<file path="src/rtl/accu_pkg.sv">
// Shared width helpers and sample extension for the group accumulator.
package accu_pkg;

  function automatic int out_w(input int data_w, input int depth);
    return data_w + $clog2(depth);
  endfunction

  function automatic int cnt_w(input int depth);
    return $clog2(depth + 1);
  endfunction

  // Extends the low data_w bits of sample to 64 bits, by sign or by zero.
  function automatic logic [63:0] ext(input logic [63:0] sample,
                                      input int unsigned data_w,
                                      input bit is_signed);
    logic [63:0] mask;
    logic [63:0] v;
    mask = (64'd1 << data_w) - 64'd1;
    v    = sample & mask;
    if (is_signed && v[data_w-1]) v = v | ~mask;
    return v;
  endfunction

endpackage

</file>
<file path="src/rtl/accu_out_slot.sv">
// One-entry valid/ready output register holding a group sum and its sample count.
module accu_out_slot #(
  parameter int OUT_W = 10,
  parameter int CNT_W = 3
) (
  input  logic             clk,
  input  logic             rst_n,
  input  logic             load_i,
  input  logic [OUT_W-1:0] data_i,
  input  logic [CNT_W-1:0] count_i,
  input  logic             ready_i,
  output logic [OUT_W-1:0] data_o,
  output logic [CNT_W-1:0] count_o,
  output logic             valid_o,
  output logic             slot_free_o
);

  logic [OUT_W-1:0] data_q;
  logic [CNT_W-1:0] count_q;
  logic             valid_q, valid_d;

  assign slot_free_o = !valid_q || ready_i;

  // Load wins over a take: a simultaneous take and reload keeps valid high.
  always_comb begin
    valid_d = valid_q;
    if (load_i)       valid_d = 1'b1;
    else if (ready_i) valid_d = 1'b0;
  end

  // NOTE: sequential state uses non-blocking assignments so every register
  // samples the pre-edge values of the others, independent of block order.
  always_ff @(posedge clk or negedge rst_n) begin
    if (!rst_n) begin
      data_q  <= '0;
      count_q <= '0;
      valid_q <= 1'b0;
    end else begin
      valid_q <= valid_d;
      if (load_i) begin
        data_q  <= data_i;
        count_q <= count_i;
      end
    end
  end

  assign data_o  = data_q;
  assign count_o = count_q;
  assign valid_o = valid_q;

endmodule

</file>
<file path="src/rtl/accu_group.sv">
// Sums groups of DEPTH accepted samples (or fewer on flush) into a
// back-pressurable output slot with zero-bubble streaming between groups.
module accu_group
  import accu_pkg::*;
#(
  parameter int  DATA_W = 8,
  parameter int  DEPTH  = 4,
  parameter bit  SIGNED = 1'b0,
  localparam int OUT_W  = out_w(DATA_W, DEPTH),
  localparam int CNT_W  = cnt_w(DEPTH)
) (
  input  logic              clk,
  input  logic              rst_n,
  input  logic [DATA_W-1:0] data_in,
  input  logic              valid_in,
  output logic              ready_in,
  input  logic              flush,
  output logic [OUT_W-1:0]  data_out,
  output logic [CNT_W-1:0]  count_out,
  output logic              valid_out,
  input  logic              ready_out
);

  localparam logic [CNT_W-1:0] LAST = CNT_W'(DEPTH - 1);

  logic [OUT_W-1:0] acc_q, acc_d;
  logic [CNT_W-1:0] cnt_q, cnt_d;
  logic [OUT_W-1:0] sample_ext;
  logic [OUT_W-1:0] sum;
  logic [CNT_W-1:0] count_sum;
  logic             slot_free;
  logic             accept;
  logic             close;

  assign sample_ext = OUT_W'(ext(64'(data_in), DATA_W, SIGNED));

  // Stall only when this cycle could close a group while the slot is held;
  // deliberately independent of valid_in.
  assign ready_in = !(((cnt_q == LAST) || flush) && !slot_free);
  assign accept   = valid_in && ready_in;

  assign sum       = acc_q + (accept ? sample_ext : '0);
  assign count_sum = cnt_q + {{(CNT_W-1){1'b0}}, accept};

  // With the slot blocked, ready_in is low in every closing case, so gating
  // by slot_free only suppresses a flush of an already non-empty group.
  assign close = slot_free &&
                 ((accept && (cnt_q == LAST)) || (flush && (cnt_q != '0 || accept)));

  // NOTE: every variable gets a default first so no path leaves it unassigned,
  // which would otherwise infer a latch.
  always_comb begin
    acc_d = acc_q;
    cnt_d = cnt_q;
    if (close) begin
      acc_d = '0;
      cnt_d = '0;
    end else if (accept) begin
      acc_d = sum;
      cnt_d = count_sum;
    end
  end

  always_ff @(posedge clk or negedge rst_n) begin
    if (!rst_n) begin
      acc_q <= '0;
      cnt_q <= '0;
    end else begin
      acc_q <= acc_d;
      cnt_q <= cnt_d;
    end
  end

  accu_out_slot #(
    .OUT_W (OUT_W),
    .CNT_W (CNT_W)
  ) u_slot (
    .clk         (clk),
    .rst_n       (rst_n),
    .load_i      (close),
    .data_i      (sum),
    .count_i     (count_sum),
    .ready_i     (ready_out),
    .data_o      (data_out),
    .count_o     (count_out),
    .valid_o     (valid_out),
    .slot_free_o (slot_free)
  );

endmodule
</file>
<file path="config.mk">
export PLATFORM = asap7
export DESIGN_NAME = accu_group
export DESIGN_NICKNAME = d
export VERILOG_FILES = /design/src/rtl/accu_pkg.sv /design/src/rtl/accu_out_slot.sv /design/src/rtl/accu_group.sv
export SDC_FILE = /design/constraint.sdc
export NUM_CORES = 1
export LEC_CHECK = 0
export ABC_AREA = 1
export ABC_CLOCK_PERIOD_IN_PS = 290
export BUFFER_PORTS_ARGS = -buffer_cell BUFx2_ASAP7_75t_R
export CORE_ASPECT_RATIO = 1.25
export CORE_UTILIZATION = 58
export CORNER = BC
export DETAILED_ROUTE_END_ITERATION = 12
export PLACE_DENSITY = 0.82
export SETUP_SLACK_MARGIN = 15.0
export SYNTH_ARGS = -nofsm -noshare
export SYNTH_HDL_FRONTEND = slang
export SYNTH_SLANG_ARGS = --single-unit
</file>
<file path="constraint.sdc">
# times in ps, capacitances in fF
create_clock -name clk -period 290 [get_ports clk]
set_input_delay 29 -clock clk [delete_from_list [all_inputs] [get_ports clk]]
set_output_delay 29 -clock clk [all_outputs]
set_load 0.5 [all_outputs]
</file>
<file path="asap7_excerpts/config.mk">
# Some lines of asap7/config.mk
# The design's config.mk overrides what is set with ?=.
export DONT_USE_CELLS          = *x1p*_ASAP7* *xp*_ASAP7*
export DONT_USE_CELLS          += SDF* ICG*
export IO_PLACER_H             ?= M4
export IO_PLACER_V             ?= M5
export MIN_ROUTING_LAYER       ?= M2
export MIN_CLK_ROUTING_LAYER   ?= M4
export MAX_ROUTING_LAYER       ?= M7
</file>
<file path="asap7_excerpts/tech.lef">
# Some lines of asap7/lef/asap7_tech_1x_201209.lef
LAYER M1
  TYPE ROUTING ;
  DIRECTION VERTICAL ;
  PITCH 0.036 ;
  WIDTH 0.018 ;
END M1
LAYER M2
  TYPE ROUTING ;
  DIRECTION HORIZONTAL ;
  WIDTH 0.018 ;
  PITCH 0.045 0.036 ;
END M2
LAYER M3
  TYPE ROUTING ;
  DIRECTION VERTICAL ;
  PITCH 0.036 ;
  WIDTH 0.018 ;
END M3
LAYER M4
  TYPE ROUTING ;
  DIRECTION HORIZONTAL ;
  PITCH 0.048 ;
  WIDTH 0.024 ;
END M4
LAYER M5
  TYPE ROUTING ;
  DIRECTION VERTICAL ;
  PITCH 0.048 ;
  WIDTH 0.024 ;
END M5
LAYER M6
  TYPE ROUTING ;
  DIRECTION HORIZONTAL ;
  PITCH 0.064 ;
  WIDTH 0.032 ;
END M6
LAYER M7
  TYPE ROUTING ;
  DIRECTION VERTICAL ;
  PITCH 0.064 ;
  WIDTH 0.032 ;
  TYPE ROUTING ;
  DIRECTION VERTICAL ;
END M7
# Some lines of asap7/lef/asap7sc7p5t_28_R_1x_220121a.lef
SITE asap7sc7p5t
  CLASS CORE ;
  SIZE 0.054 BY 0.270 ;
END asap7sc7p5t
</file>
<file path="asap7_excerpts/setRC.tcl">
# Some lines of asap7/setRC.tcl
# kohm/um and fF/um, for estimates until the routed wires are extracted.
set_layer_rc -layer M2 -resistance 4.62311E-02 -capacitance 1.84542E-01
set_layer_rc -layer M3 -resistance 3.63251E-02 -capacitance 1.53955E-01
set_layer_rc -layer M4 -resistance 2.03083E-02 -capacitance 1.89434E-01
set_layer_rc -layer M5 -resistance 1.93005E-02 -capacitance 1.71593E-01
set_layer_rc -layer M6 -resistance 1.18619E-02 -capacitance 1.76146E-01
set_layer_rc -layer M7 -resistance 1.25311E-02 -capacitance 1.47030E-01
set_wire_rc -signal -resistance 3.23151E-02 -capacitance 1.73323E-01
set_wire_rc -clock -resistance 5.13971E-02 -capacitance 1.44549E-01
</file>
<file path="asap7_excerpts/cells.lib">
/* Parts of the Liberty data used for synthesis and timing (excerpt, values as in the source). It
   holds, for a selection of cell families, the type with the most instances after synthesis of run
   1. Some cells of the worst setup path after synthesis of run 1 are included. Delay tables are
   given for some arcs of that path. All files have the units and conditions of the first.
   Everything else is left out. */
/* asap7/lib/NLDM/asap7sc7p5t_INVBUF_RVT_FF_nldm_220122.lib.gz */
library (asap7sc7p5t_INVBUF_RVT_FF_nldm_211120) {
  delay_model : table_lookup;
  capacitive_load_unit (1,ff);
  leakage_power_unit : "1pW";
  time_unit : "1ps";
  voltage_unit : "1V";
  nom_temperature : 0;
  nom_voltage : 0.77;
  operating_conditions (PVT_0P77V_0C) {
    process : 1;
    temperature : 0;
    voltage : 0.77;
  }
  cell (INVx1_ASAP7_75t_R) {
    area : 0.04374;
    leakage_power () {
      value : 32.6162;
    }
    pin (Y) {
      direction : output;
      function : "!A";
    }
    pin (A) {
      direction : input;
      capacitance : 0.683716;
      rise_capacitance : 0.683678;
      fall_capacitance : 0.683716;
    }
  }
}
/* asap7/lib/NLDM/asap7sc7p5t_OA_RVT_FF_nldm_211120.lib.gz */
library (asap7sc7p5t_OA_RVT_FF_nldm_211120) {
  lu_table_template (delay_template_7x7_x1) {
    variable_1 : input_net_transition;
    variable_2 : total_output_net_capacitance;
  }
  cell (OAI21x1_ASAP7_75t_R) {
    area : 0.11664;
    pin (Y) {
      direction : output;
      function : "(!A1 * !A2) + (!B)";
      timing () {
        related_pin : "A1";
        timing_sense : negative_unate;
        timing_type : combinational;
        cell_fall (delay_template_7x7_x1) {
          index_1 ("5, 10, 20, 40, 80, 160, 320");
          index_2 ("0.72, 1.44, 2.88, 5.76, 11.52, 23.04, 46.08");
          values ( \
            "5.76011, 7.29546, 10.2493, 16.0363, 27.5401, 50.4655, 96.3125", \
            "6.50992, 8.20331, 11.2231, 17.0461, 28.5725, 51.5101, 97.3531", \
            "7.56468, 9.48916, 12.9308, 18.9553, 30.5535, 53.5439, 99.3023", \
            "8.97011, 11.4134, 15.4485, 22.4005, 34.5899, 57.5673, 103.347", \
            "10.5055, 13.7112, 18.9404, 27.3377, 41.3182, 65.6091, 111.536", \
            "11.6569, 15.9235, 22.8045, 33.9155, 51.1717, 79.2584, 127.177", \
            "11.543, 17.2271, 26.591, 41.3114, 63.7565, 98.2684, 155.139" \
          );
        }
      }
    }
    pin (A1) {
      direction : input;
      capacitance : 1.23921;
      rise_capacitance : 1.23921;
      fall_capacitance : 1.22492;
    }
    pin (A2) {
      direction : input;
      capacitance : 1.07892;
      rise_capacitance : 1.07761;
      fall_capacitance : 1.07892;
    }
    pin (B) {
      direction : input;
      capacitance : 1.37889;
      rise_capacitance : 1.37827;
      fall_capacitance : 1.37889;
    }
  }
}
/* asap7/lib/NLDM/asap7sc7p5t_SIMPLE_RVT_FF_nldm_211120.lib.gz */
library (asap7sc7p5t_SIMPLE_RVT_FF_nldm_250407) {
  lu_table_template (delay_template_7x7) {
    variable_1 : input_net_transition;
    variable_2 : total_output_net_capacitance;
  }
  cell (NAND2x1_ASAP7_75t_R) {
    area : 0.08748;
    pin (Y) {
      direction : output;
      function : "(!A) + (!B)";
      timing () {
        related_pin : "A";
        timing_sense : negative_unate;
        timing_type : combinational;
        cell_rise (delay_template_7x7) {
          index_1 ("5, 10, 20, 40, 80, 160, 320");
          index_2 ("0.72, 1.44, 2.88, 5.76, 11.52, 23.04, 46.08");
          values ( \
            "7.75494, 9.7572, 13.6493, 21.2951, 36.4812, 66.7706, 127.311", \
            "9.39398, 11.4082, 15.3268, 23.0008, 38.2052, 68.507, 129.047", \
            "12.2943, 14.6909, 18.764, 26.4519, 41.6977, 72.0438, 132.584", \
            "16.4925, 19.5726, 24.8797, 33.49, 48.736, 79.0879, 139.679", \
            "22.6271, 26.6672, 33.6571, 44.9163, 62.784, 93.2773, 153.858", \
            "31.9254, 37.2873, 46.4897, 61.2265, 84.8613, 121.191, 182.38", \
            "47.13, 54.009, 65.6682, 85.2453, 116.418, 164.373, 238.201" \
          );
        }
      }
    }
    pin (A) {
      direction : input;
      capacitance : 1.07898;
      rise_capacitance : 1.07898;
      fall_capacitance : 1.04531;
    }
    pin (B) {
      direction : input;
      capacitance : 1.08055;
      rise_capacitance : 1.07894;
      fall_capacitance : 1.08055;
    }
  }
  cell (NOR2x1_ASAP7_75t_R) {
    area : 0.08748;
    cell_leakage_power : 45.8729;
    leakage_power () {
      value : 45.8729;
    }
    pin (Y) {
      direction : output;
      function : "(!A * !B)";
    }
    pin (A) {
      direction : input;
      capacitance : 1.08944;
      rise_capacitance : 1.05275;
      fall_capacitance : 1.08944;
    }
    pin (B) {
      direction : input;
      capacitance : 1.10419;
      rise_capacitance : 1.10419;
      fall_capacitance : 1.10223;
    }
  }
}
/* asap7/lib/NLDM/asap7sc7p5t_SEQ_RVT_FF_nldm_220123.lib */
library (asap7sc7p5t_SEQ_RVT_FF_nldm_220123) {
  cell (DFFASRHQNx1_ASAP7_75t_R) {
    area : 0.37908;
    leakage_power () {
      value : 190.671;
    }
    pin (QN) {
      direction : output;
      function : "IQN";
    }
    pin (CLK) {
      direction : input;
      capacitance : 0.503152;
      rise_capacitance : 0.503152;
      fall_capacitance : 0.502958;
    }
    pin (D) {
      direction : input;
      capacitance : 0.623429;
      rise_capacitance : 0.623429;
      fall_capacitance : 0.620511;
    }
    pin (RESETN) {
      direction : input;
      capacitance : 0.802909;
      rise_capacitance : 0.802909;
      fall_capacitance : 0.800303;
    }
    pin (SETN) {
      direction : input;
      capacitance : 1.16446;
      rise_capacitance : 1.16211;
      fall_capacitance : 1.16446;
    }
    ff (IQN,IQNN) {
      clear : "!SETN";
      clocked_on : "CLK";
      next_state : "!D";
      preset : "!RESETN";
    }
  }
}
</file>
The excerpt's cells in the synthesized netlist of run 1 --
Cells by type:
- INVx1 | count 41, total area 1.793 µm²
- DFFASRHQNx1 | count 27, total area 10.235 µm²
- NOR2x1 | count 21, total area 1.837 µm²
- NAND2x1 | count 14, total area 1.225 µm²
- OAI21x1 | count 9, total area 1.050 µm²
- other types (27) | count 86, total area 10.877 µm²
- total | count 198, total area 27.017 µm²

Worst setup path after synthesis of run 1, arc by arc --
No wires, ideal clock.
Launch: path type register to register, launch clock arrival 0.0 ps
Arcs:
- DFFASRHQNx1 | pins CLK->QN, transitions rise->fall, input transition 0.0 ps, fanout 4, load 4.93 fF, cell delay 52.1 ps, arrival at the output 52.1 ps
- NOR2x2 | pins A->Y, transitions fall->rise, input transition 36.5 ps, fanout 3, load 2.64 fF, cell delay 13.7 ps, arrival at the output 65.7 ps
- AOI21x1 | pins A2->Y, transitions rise->fall, input transition 17.2 ps, fanout 2, load 1.65 fF, cell delay 10.1 ps, arrival at the output 75.8 ps
- OAI21x1 | pins A2->Y, transitions fall->rise, input transition 17.2 ps, fanout 1, load 2.60 fF, cell delay 15.4 ps, arrival at the output 91.2 ps
- BUFx12f | pins A->Y, transitions rise->rise, input transition 22.7 ps, fanout 10, load 19.31 fF, cell delay 20.3 ps, arrival at the output 111.5 ps
- BUFx12f | pins A->Y, transitions rise->rise, input transition 15.3 ps, fanout 10, load 13.84 fF, cell delay 17.1 ps, arrival at the output 128.6 ps
- NOR3x2 | pins A->Y, transitions rise->fall, input transition 11.9 ps, fanout 3, load 3.11 fF, cell delay 11.0 ps, arrival at the output 139.6 ps
- INVx1 | pins A->Y, transitions fall->rise, input transition 18.6 ps, fanout 1, load 2.24 fF, cell delay 13.6 ps, arrival at the output 153.2 ps
- FAx1 | pins B->CON, transitions rise->fall, input transition 17.7 ps, fanout 2, load 2.12 fF, cell delay 21.7 ps, arrival at the output 174.9 ps
- NAND2x1 | pins A->Y, transitions fall->rise, input transition 33.7 ps, fanout 1, load 1.24 fF, cell delay 17.2 ps, arrival at the output 192.2 ps
- OAI21x1 | pins A1->Y, transitions rise->fall, input transition 18.7 ps, fanout 3, load 2.69 fF, cell delay 12.3 ps, arrival at the output 204.4 ps
- NAND2x1 | pins B->Y, transitions fall->rise, input transition 17.4 ps, fanout 2, load 2.17 fF, cell delay 14.2 ps, arrival at the output 218.7 ps
- AOI21x1 | pins A2->Y, transitions rise->fall, input transition 18.8 ps, fanout 1, load 1.69 fF, cell delay 10.4 ps, arrival at the output 229.1 ps
- XOR2x1 | pins A->Y, transitions fall->fall, input transition 15.1 ps, fanout 2, load 2.17 fF, cell delay 21.0 ps, arrival at the output 250.1 ps
- OAI21x1 | pins A2->Y, transitions fall->rise, input transition 18.1 ps, fanout 1, load 0.62 fF, cell delay 10.0 ps, arrival at the output 260.1 ps
At the end point: arrival time 260.1 ps, data required time 274.7 ps, setup slack 14.7 ps

==> results of run 1 <==
[cells in the final DEF (no fill, tap or decap)]
cell type	netlist	final
INVx1_ASAP7_75t_R	41	41
BUFx2_ASAP7_75t_R	0	31
DFFASRHQNx1_ASAP7_75t_R	27	27
TIEHIx1_ASAP7_75t_R	1	27
NOR2x1_ASAP7_75t_R	21	21
NAND2x1_ASAP7_75t_R	14	14
AO21x1_ASAP7_75t_R	11	11
NOR2x2_ASAP7_75t_R	10	10
AOI21x1_ASAP7_75t_R	10	10
XOR2x2_ASAP7_75t_R	10	10
OAI21x1_ASAP7_75t_R	9	9
AND3x1_ASAP7_75t_R	7	7
BUFx3_ASAP7_75t_R	1	6
AND2x2_ASAP7_75t_R	4	4
AND2x4_ASAP7_75t_R	3	3
NOR3x1_ASAP7_75t_R	3	3
AO22x1_ASAP7_75t_R	3	3
INVx4_ASAP7_75t_R	1	2
OR2x2_ASAP7_75t_R	2	2
INVx3_ASAP7_75t_R	2	2
XNOR2x2_ASAP7_75t_R	2	2
MAJx2_ASAP7_75t_R	2	2
XOR2x1_ASAP7_75t_R	2	2
BUFx6f_ASAP7_75t_R	0	2
INVx2_ASAP7_75t_R	1	1
NAND2x2_ASAP7_75t_R	1	1
NOR3x2_ASAP7_75t_R	1	1
AO32x1_ASAP7_75t_R	1	1
NAND3x1_ASAP7_75t_R	1	1
AO21x2_ASAP7_75t_R	1	1
OA21x2_ASAP7_75t_R	1	1
FAx1_ASAP7_75t_R	1	1
BUFx10_ASAP7_75t_R	0	1
[synth_stat cells, types with 4 or more instances]
| cell | number |
|---|---|
| INVx1_ASAP7_75t_R | 41 |
| DFFASRHQNx1_ASAP7_75t_R | 27 |
| NOR2x1_ASAP7_75t_R | 21 |
| NAND2x1_ASAP7_75t_R | 14 |
| AO21x1_ASAP7_75t_R | 11 |
| AOI21x1_ASAP7_75t_R | 10 |
| NOR2x2_ASAP7_75t_R | 10 |
| XOR2x2_ASAP7_75t_R | 10 |
| OAI21x1_ASAP7_75t_R | 9 |
| AND3x1_ASAP7_75t_R | 7 |
| AND2x2_ASAP7_75t_R | 4 |
[stage by stage]
stage                     total power [mW]  area, sq um  setup slack [ps]  utilization [%]  cells
after floorplan                      0.632         28.2              18.4                -    224
after global placement               0.690         31.0              17.3             70.3    301
after detailed placement             0.693         31.0              12.2             70.3    301
after CTS                            0.760         31.6              17.7             71.7    308
after global routing                 0.794         32.3              15.1             73.1    314
final                                0.764         32.3              23.4             73.1    314
[cell families (layout without fill, tap and decap cells)]
| kind of cell | after synthesis | count (layout) |
|---|---|---|
| xor gates and xnor gates | 14 | 14 |
| DFF | 27 | 27 |
| AOI/OAI and AO/OA | 36 | 36 |
| and+or+nand+nor | 67 | 67 |
| buffers and inverters | 50 | 86 |
| adders and majority gates | 3 | 3 |
| other | 1 | 27 |
[power by group]
| group | switching [mW] | internal (mW) | total (mW) |
|---|---|---|---|
| clock | 0.0448 | 0.0168 | 0.0616 |
| sequential | 0.0398 | 0.218 | 0.258 |
| combinational | 0.234 | 0.210 | 0.445 |
[worst paths after layout]
| kind | to |
|---|---|
| min in group asynchronous | u_slot.data_o[5] |
| worst min register to register | u_slot.data_o[6] |
| worst min-delay path | u_slot.valid_o |
| max in group asynchronous | acc_q[2] |
| worst max register to register | acc_q[9] |
| worst max-delay path | acc_q[9] |
[layer usage]
layer	part of all wire [%]	track usage [%]	vias up	routed length, um
M1	-	-	689	-
M2	38	13.9	903	152
M3	51	14.8	67	204
M4	7.3	1.57	13	29
M5	2.8	2.17	0	11
M6	0	0	0	0
M7	0	0	-	0
[worst max-delay path: stages (launching register included)]
cell                     delay (ps)
DFFASRHQNx1_ASAP7_75t_R          53
INVx4_ASAP7_75t_R                10
NAND2x2_ASAP7_75t_R              13
OAI21x1_ASAP7_75t_R              14
BUFx10_ASAP7_75t_R               22
NOR3x2_ASAP7_75t_R               12
INVx1_ASAP7_75t_R                15
FAx1_ASAP7_75t_R                 21
NAND2x1_ASAP7_75t_R              17
OAI21x1_ASAP7_75t_R              13
NAND2x1_ASAP7_75t_R              15
AOI21x1_ASAP7_75t_R              11
XOR2x1_ASAP7_75t_R               22
OAI21x1_ASAP7_75t_R              11
[registers in the layout, summed over array words and instances (netlist names)]
signal          flops
acc_q              10
u_slot.count_o      3
u_slot.data_o      10
u_slot.valid_o      1
cnt_q               3
[cell type report]
class | instances | area [sq um]
clock inverter | 1 | 0.0875
sequential | 27 | 10.2
tap | 54 | 1.57
inverter | 45 | 2.08
clock buffer | 3 | 0.219
tie | 27 | 1.18
multi-input combinational | 120 | 13.8
fill | 254 | 11.8
timing repair buffer | 37 | 3.06
[what timing repair did]
| action | CTS | global route |
|---|---|---|
| endpoints found under the setup margin | 4 | 5 |
| setup buffers | 2 | 6 |
| gates resized for setup | 1 | 0 |
| pin swaps | 0 | 1 |
| hold endpoints to repair | 10 | 0 |
| hold buffers | 1 | 0 |
==> flow_summary.ini, run 1 <==
[routing]
routedWlPerCell_um = 1.27
num_vias = 1672
detail_route.first_pass.iterations = 2
detail_route.drc_violations = 0
drt.antenna.violating_nets = 0
dr.first_iter.drc_count = 41
vias_per_cell = 5.32
drt_wl_total_um = 398

[setup_path]
ff2ff_path_depth = 13
crit-reg2reg-launch = u_slot.valid_o
crit_fanout = 10
setup.worst_path.start = u_slot.valid_o
cp.required_ps = 315
r2r_slack_ps = 23
worst-endpoint-arrival_ps = 291
timing_worst_setup_path_type = register to register
critical_path.startpoint_type = register
cp-end-kind = register

[clock_network]
cts-buffers-inserted = 3
clock_tree.buffer_depth = 2
cts_tree = done
cts_root_buf = BUFx2_ASAP7_75t_R
clk_transition_reported_paths_ps = 36
clock_net_sink_count = 27
clock_insertion_delay_at_the_later_pin_of_the_skew_report_ps = 39
cts-htree-levels = 1

[timing]
worst_slew_pin_slew_ps = 86.2
worst_hold_slack_ps = 3.36
final_min_period_over_clock_period_pct = 91.9
timing.slew.headroom_pct = 73.1
finalWorstPathRequiredPeriod_ps = 267
report.final.slew_viol_count = 0
achievable-frequency_ghz = 3.75
setup_viol = 0
finalHoldViolations = 0
setup_tns_ps = 0
grt_setup_unrepaired = no
finalClockSkew_ps = 4.26

[logic_synthesis]
synth-xor-area-share_pct = 8.42
synth_compound_area_share_pct = 14.4
dominant_combinational_cell_family_by_area_after_synthesis = simple AND/OR/NAND/NOR gates
synth.area.top_cells = DFFASRHQNx1_ASAP7_75t_R (38%), NOR2x1_ASAP7_75t_R (6.8%), INVx1_ASAP7_75t_R (6.6%)
yosys_warn_count = 1
synth_seq_cells = 27
synthesis.instances = 198
syn_area_cell_sq_um = 0.136
netlist.area_leader.share_pct = 37.9
seq_area_frac_synth_pct = 37.9
ys_async_sr_fraction_pct = 100
netlist.top_cell.by_area = DFFASRHQNx1_ASAP7_75t_R
synth_simple_gate_area_share_pct = 26.6
leading_register_cell_type_out_of_synthesis = DFFASRHQNx1_ASAP7_75t_R
ys_types = 32
synth_adder_area_share_pct = 1.73
syn-cell-area_sq_um = 27.0

[floorplanning]
placeableCoreArea_sq_um = 44.1
pin_count = 28
floorplan.initialDensity_pct = 61.3
core.rowCount = 27
chipWidth_um = 8.10
die_height_um = 9.63
fp.dieArea_sq_um = 78.0

[grt]
grt_first_pass_wirelength_um = 680
grt_pass1_vias = 1639
globalRoute.totalOverflow = 0
largest_net_degree_at_the_start_of_global_routing = 28
groute.usage.overall_pct = 6.68

[hold_path]
min_from = ready_out
min_delay_path_depth = 3
hold_class = input pin to register

[cells_and_area]
layout-drive-gt1-share_pct = 31.5
final_nets = 275
area_growth_from_synthesis_to_layout_pct = 19.4
antenna-diode-count = 0

[pwr]
vdd_drop_max_v = 0.00467
leakage_nw = 16.2
power_density_nw_per_um2 = 23700

[place]
port-buffer-count = 27
place_congestion = 0.534
dpl.hpwl_um = 314

[status]
run_status = finished clean

[flow_run]
maxCapViolations = 0
(Power assumes the default switching activity.)
==> inputs of run 2 (changes only) <==
--- a/config.mk
+++ b/config.mk
@@ -9,10 +9,9 @@
 export ABC_CLOCK_PERIOD_IN_PS = 290
 export BUFFER_PORTS_ARGS = -buffer_cell BUFx2_ASAP7_75t_R
 export CORE_ASPECT_RATIO = 1.25
-export CORE_UTILIZATION = 58
+export CORE_UTILIZATION = 29
 export CORNER = BC
 export DETAILED_ROUTE_END_ITERATION = 12
-export PLACE_DENSITY = 0.82
 export SETUP_SLACK_MARGIN = 15.0
 export SYNTH_ARGS = -nofsm -noshare
 export SYNTH_HDL_FRONTEND = slang
==> run 2 against run 1 <==
  * Final area grew 2.8%
  * Routed wire length grew 17%
  * Total power grew 1.6%
  * Critical path depth is the same
  * Count of clock-buffer cells in the layout is the same
  * Register-to-register slack is essentially flat
  * Worst setup slack gained 0.056 ps
  * Cell count grew 8.9%
  * Combinational power grew 2%
  * Die area grew 74%
==> flow_summary.ini, run 2 (synthesized netlist as in run 1, its figures left out) <==
[status]
run_status = finished clean

[clock_network]
clock_tree.buffer_depth = 2
cts-buffers-inserted = 3
cts_tree = done
cts_root_buf = BUFx2_ASAP7_75t_R
cts-htree-levels = 1
clk_transition_reported_paths_ps = 39
clock_insertion_delay_at_the_later_pin_of_the_skew_report_ps = 41
clock_net_sink_count = 27

[setup_path]
cp.required_ps = 317
timing_worst_setup_path_type = register to register
cp-end-kind = register
worst-endpoint-arrival_ps = 293
crit_fanout = 8
critical_path.startpoint_type = register
ff2ff_path_depth = 13

[floorplanning]
core.rowCount = 39
floorplan.initialDensity_pct = 29.9
die_height_um = 12.8
fp.dieArea_sq_um = 136
chipWidth_um = 10.6
pin_count = 28
placeableCoreArea_sq_um = 90.4

[pwr]
sequentialPowerShare_pct = 33.2
power.share.combinational_pct = 58.4
p_clk_share_pct = 8.4
power_density_nw_per_um2 = 23400
switching_power_mw = 0.326
p_int_mw = 0.451
power_switching_share_pct = 41.9
vdd_drop_max_v = 0.00355
leakage_nw = 16.4

[flow_run]
maxCapViolations = 0

[hold_path]
hold_class = input pin to register
min_delay_path_depth = 3

[timing]
worst_hold_slack_ps = 2.11
timing.slew.headroom_pct = 71.0
finalClockSkew_ps = 4.84
setup_tns_ps = 0
finalHoldViolations = 0
finalWorstPathRequiredPeriod_ps = 267
achievable-frequency_ghz = 3.75
final_min_period_over_clock_period_pct = 91.9
grt_setup_unrepaired = no
report.final.slew_viol_count = 0
setup_viol = 0
worst_slew_pin_slew_ps = 92.8

[grt]
globalRoute.totalOverflow = 0
grt_pass1_vias = 1650
grt_first_pass_wirelength_um = 766
groute.usage.overall_pct = 4.49
largest_net_degree_at_the_start_of_global_routing = 28

[place]
port-buffer-count = 27
dpl.hpwl_um = 364
place_congestion = 0.516

[cells_and_area]
layout-drive-gt1-share_pct = 33.0
fillCellCount = 483
area_growth_from_synthesis_to_layout_pct = 22.8
mostFrequentLayoutCells = INVx1_ASAP7_75t_R (40), BUFx2_ASAP7_75t_R (31), DFFASRHQNx1_ASAP7_75t_R (27), TIEHIx1_ASAP7_75t_R (27), NOR2x1_ASAP7_75t_R (21)
antenna-diode-count = 0
final_nets = 279
layout_commonest_cell = INVx1_ASAP7_75t_R

[routing]
detail_route.first_pass.iterations = 3
drt_wl_total_um = 465
drt.antenna.violating_nets = 0
detail_route.drc_violations = 0
dr.first_iter.drc_count = 46
routedWlPerCell_um = 1.36
num_vias = 1691
vias_per_cell = 4.94
run 2: cell types whose count changed in the layout (fill, tap and decap cells not counted):
cell,delta
BUFx10_ASAP7_75t_R,-1
BUFx3_ASAP7_75t_R,+5
BUFx4f_ASAP7_75t_R,+1
BUFx6f_ASAP7_75t_R,-1
INVx1_ASAP7_75t_R,-1
INVx2_ASAP7_75t_R,+1
run 2: worst max-delay path, cell delays in order, from the launching register on:
cell and delay [ps]:
DFFASRHQNx1_ASAP7_75t_R 56, NOR2x2_ASAP7_75t_R 14, AOI21x1_ASAP7_75t_R 11, OAI21x1_ASAP7_75t_R 17, BUFx6f_ASAP7_75t_R 19, BUFx3_ASAP7_75t_R 15, NOR2x2_ASAP7_75t_R 6, XOR2x2_ASAP7_75t_R 29
INVx1_ASAP7_75t_R 9, OAI21x1_ASAP7_75t_R 13, AOI21x1_ASAP7_75t_R 14, OAI21x1_ASAP7_75t_R 12, XOR2x2_ASAP7_75t_R 25, AOI21x1_ASAP7_75t_R 9
run 2: layout make-up:
type / instances / area (sq um) / area share (%)
clock buffers: 3 / 0.219 / 0.659
well taps: 78 / 2.27 / 6.86
inverters: 45 / 2.10 / 6.33
multi-input cells: 120 / 13.8 / 41.6
tie cells: 27 / 1.18 / 3.56
flip-flops and latches: 27 / 10.2 / 30.9
clock inverters: 1 / 0.0875 / 0.264
repair buffers: 41 / 3.27 / 9.85
run 2: final timing paths:
kind                             startpoint               end  slack (ps)
max reg2reg                        cnt_q[1]  u_slot.data_o[7]          23
min in group asynchronous             rst_n  u_slot.data_o[6]           7
max in group asynchronous             rst_n          acc_q[2]         260
min                               ready_out    u_slot.valid_o           2
min reg2reg                u_slot.data_o[3]  u_slot.data_o[3]          49
max                                cnt_q[1]  u_slot.data_o[7]          23
run 2: power groups by stage:
stage / Clock (mW) / Combinational [mW] / Sequential (mW)
after floorplan: 0 / 0.371 / 0.261
after global placement: 0 / 0.432 / 0.265
after detailed placement: 0 / 0.434 / 0.265
after CTS: 0.0669 / 0.442 / 0.259
after global routing: 0.0694 / 0.479 / 0.261
final: 0.0653 / 0.454 / 0.258
run 2: per-layer routing:
metal,track usage (%),wire length [um],up-vias
M7,0,0,-
M6,0,0,0
M5,2.00,18,0
M4,1.17,28,18
M3,8.92,230,55
M2,9.89,188,922
M1,-,-,696
run 2: stage by stage:
| stage | power [mW] | util, % | setup WS (ps) | area [sq um] | instances |
|---|---|---|---|---|---|
| final | 0.777 | 36.7 | 23.4 | 33.2 | 342 |
| after global routing | 0.810 | 36.7 | 15.5 | 33.2 | 342 |
| after CTS | 0.768 | 35.8 | 15.9 | 32.3 | 333 |
| after detailed placement | 0.699 | 35.3 | 21.5 | 31.9 | 327 |
| after global placement | 0.696 | 35.3 | 25.4 | 31.9 | 327 |
| after floorplan | 0.632 | - | 18.4 | 28.2 | 224 |
run 2: repair_timing:
action | in CTS | in global routing
hold buffers | 1 | 0
gates resized for setup | 0 | 2
setup buffers | 1 | 9
endpoints found under the setup margin | 3 | 7
endpoints found under the hold margin | 25 | 0
pin swaps | 0 | 5
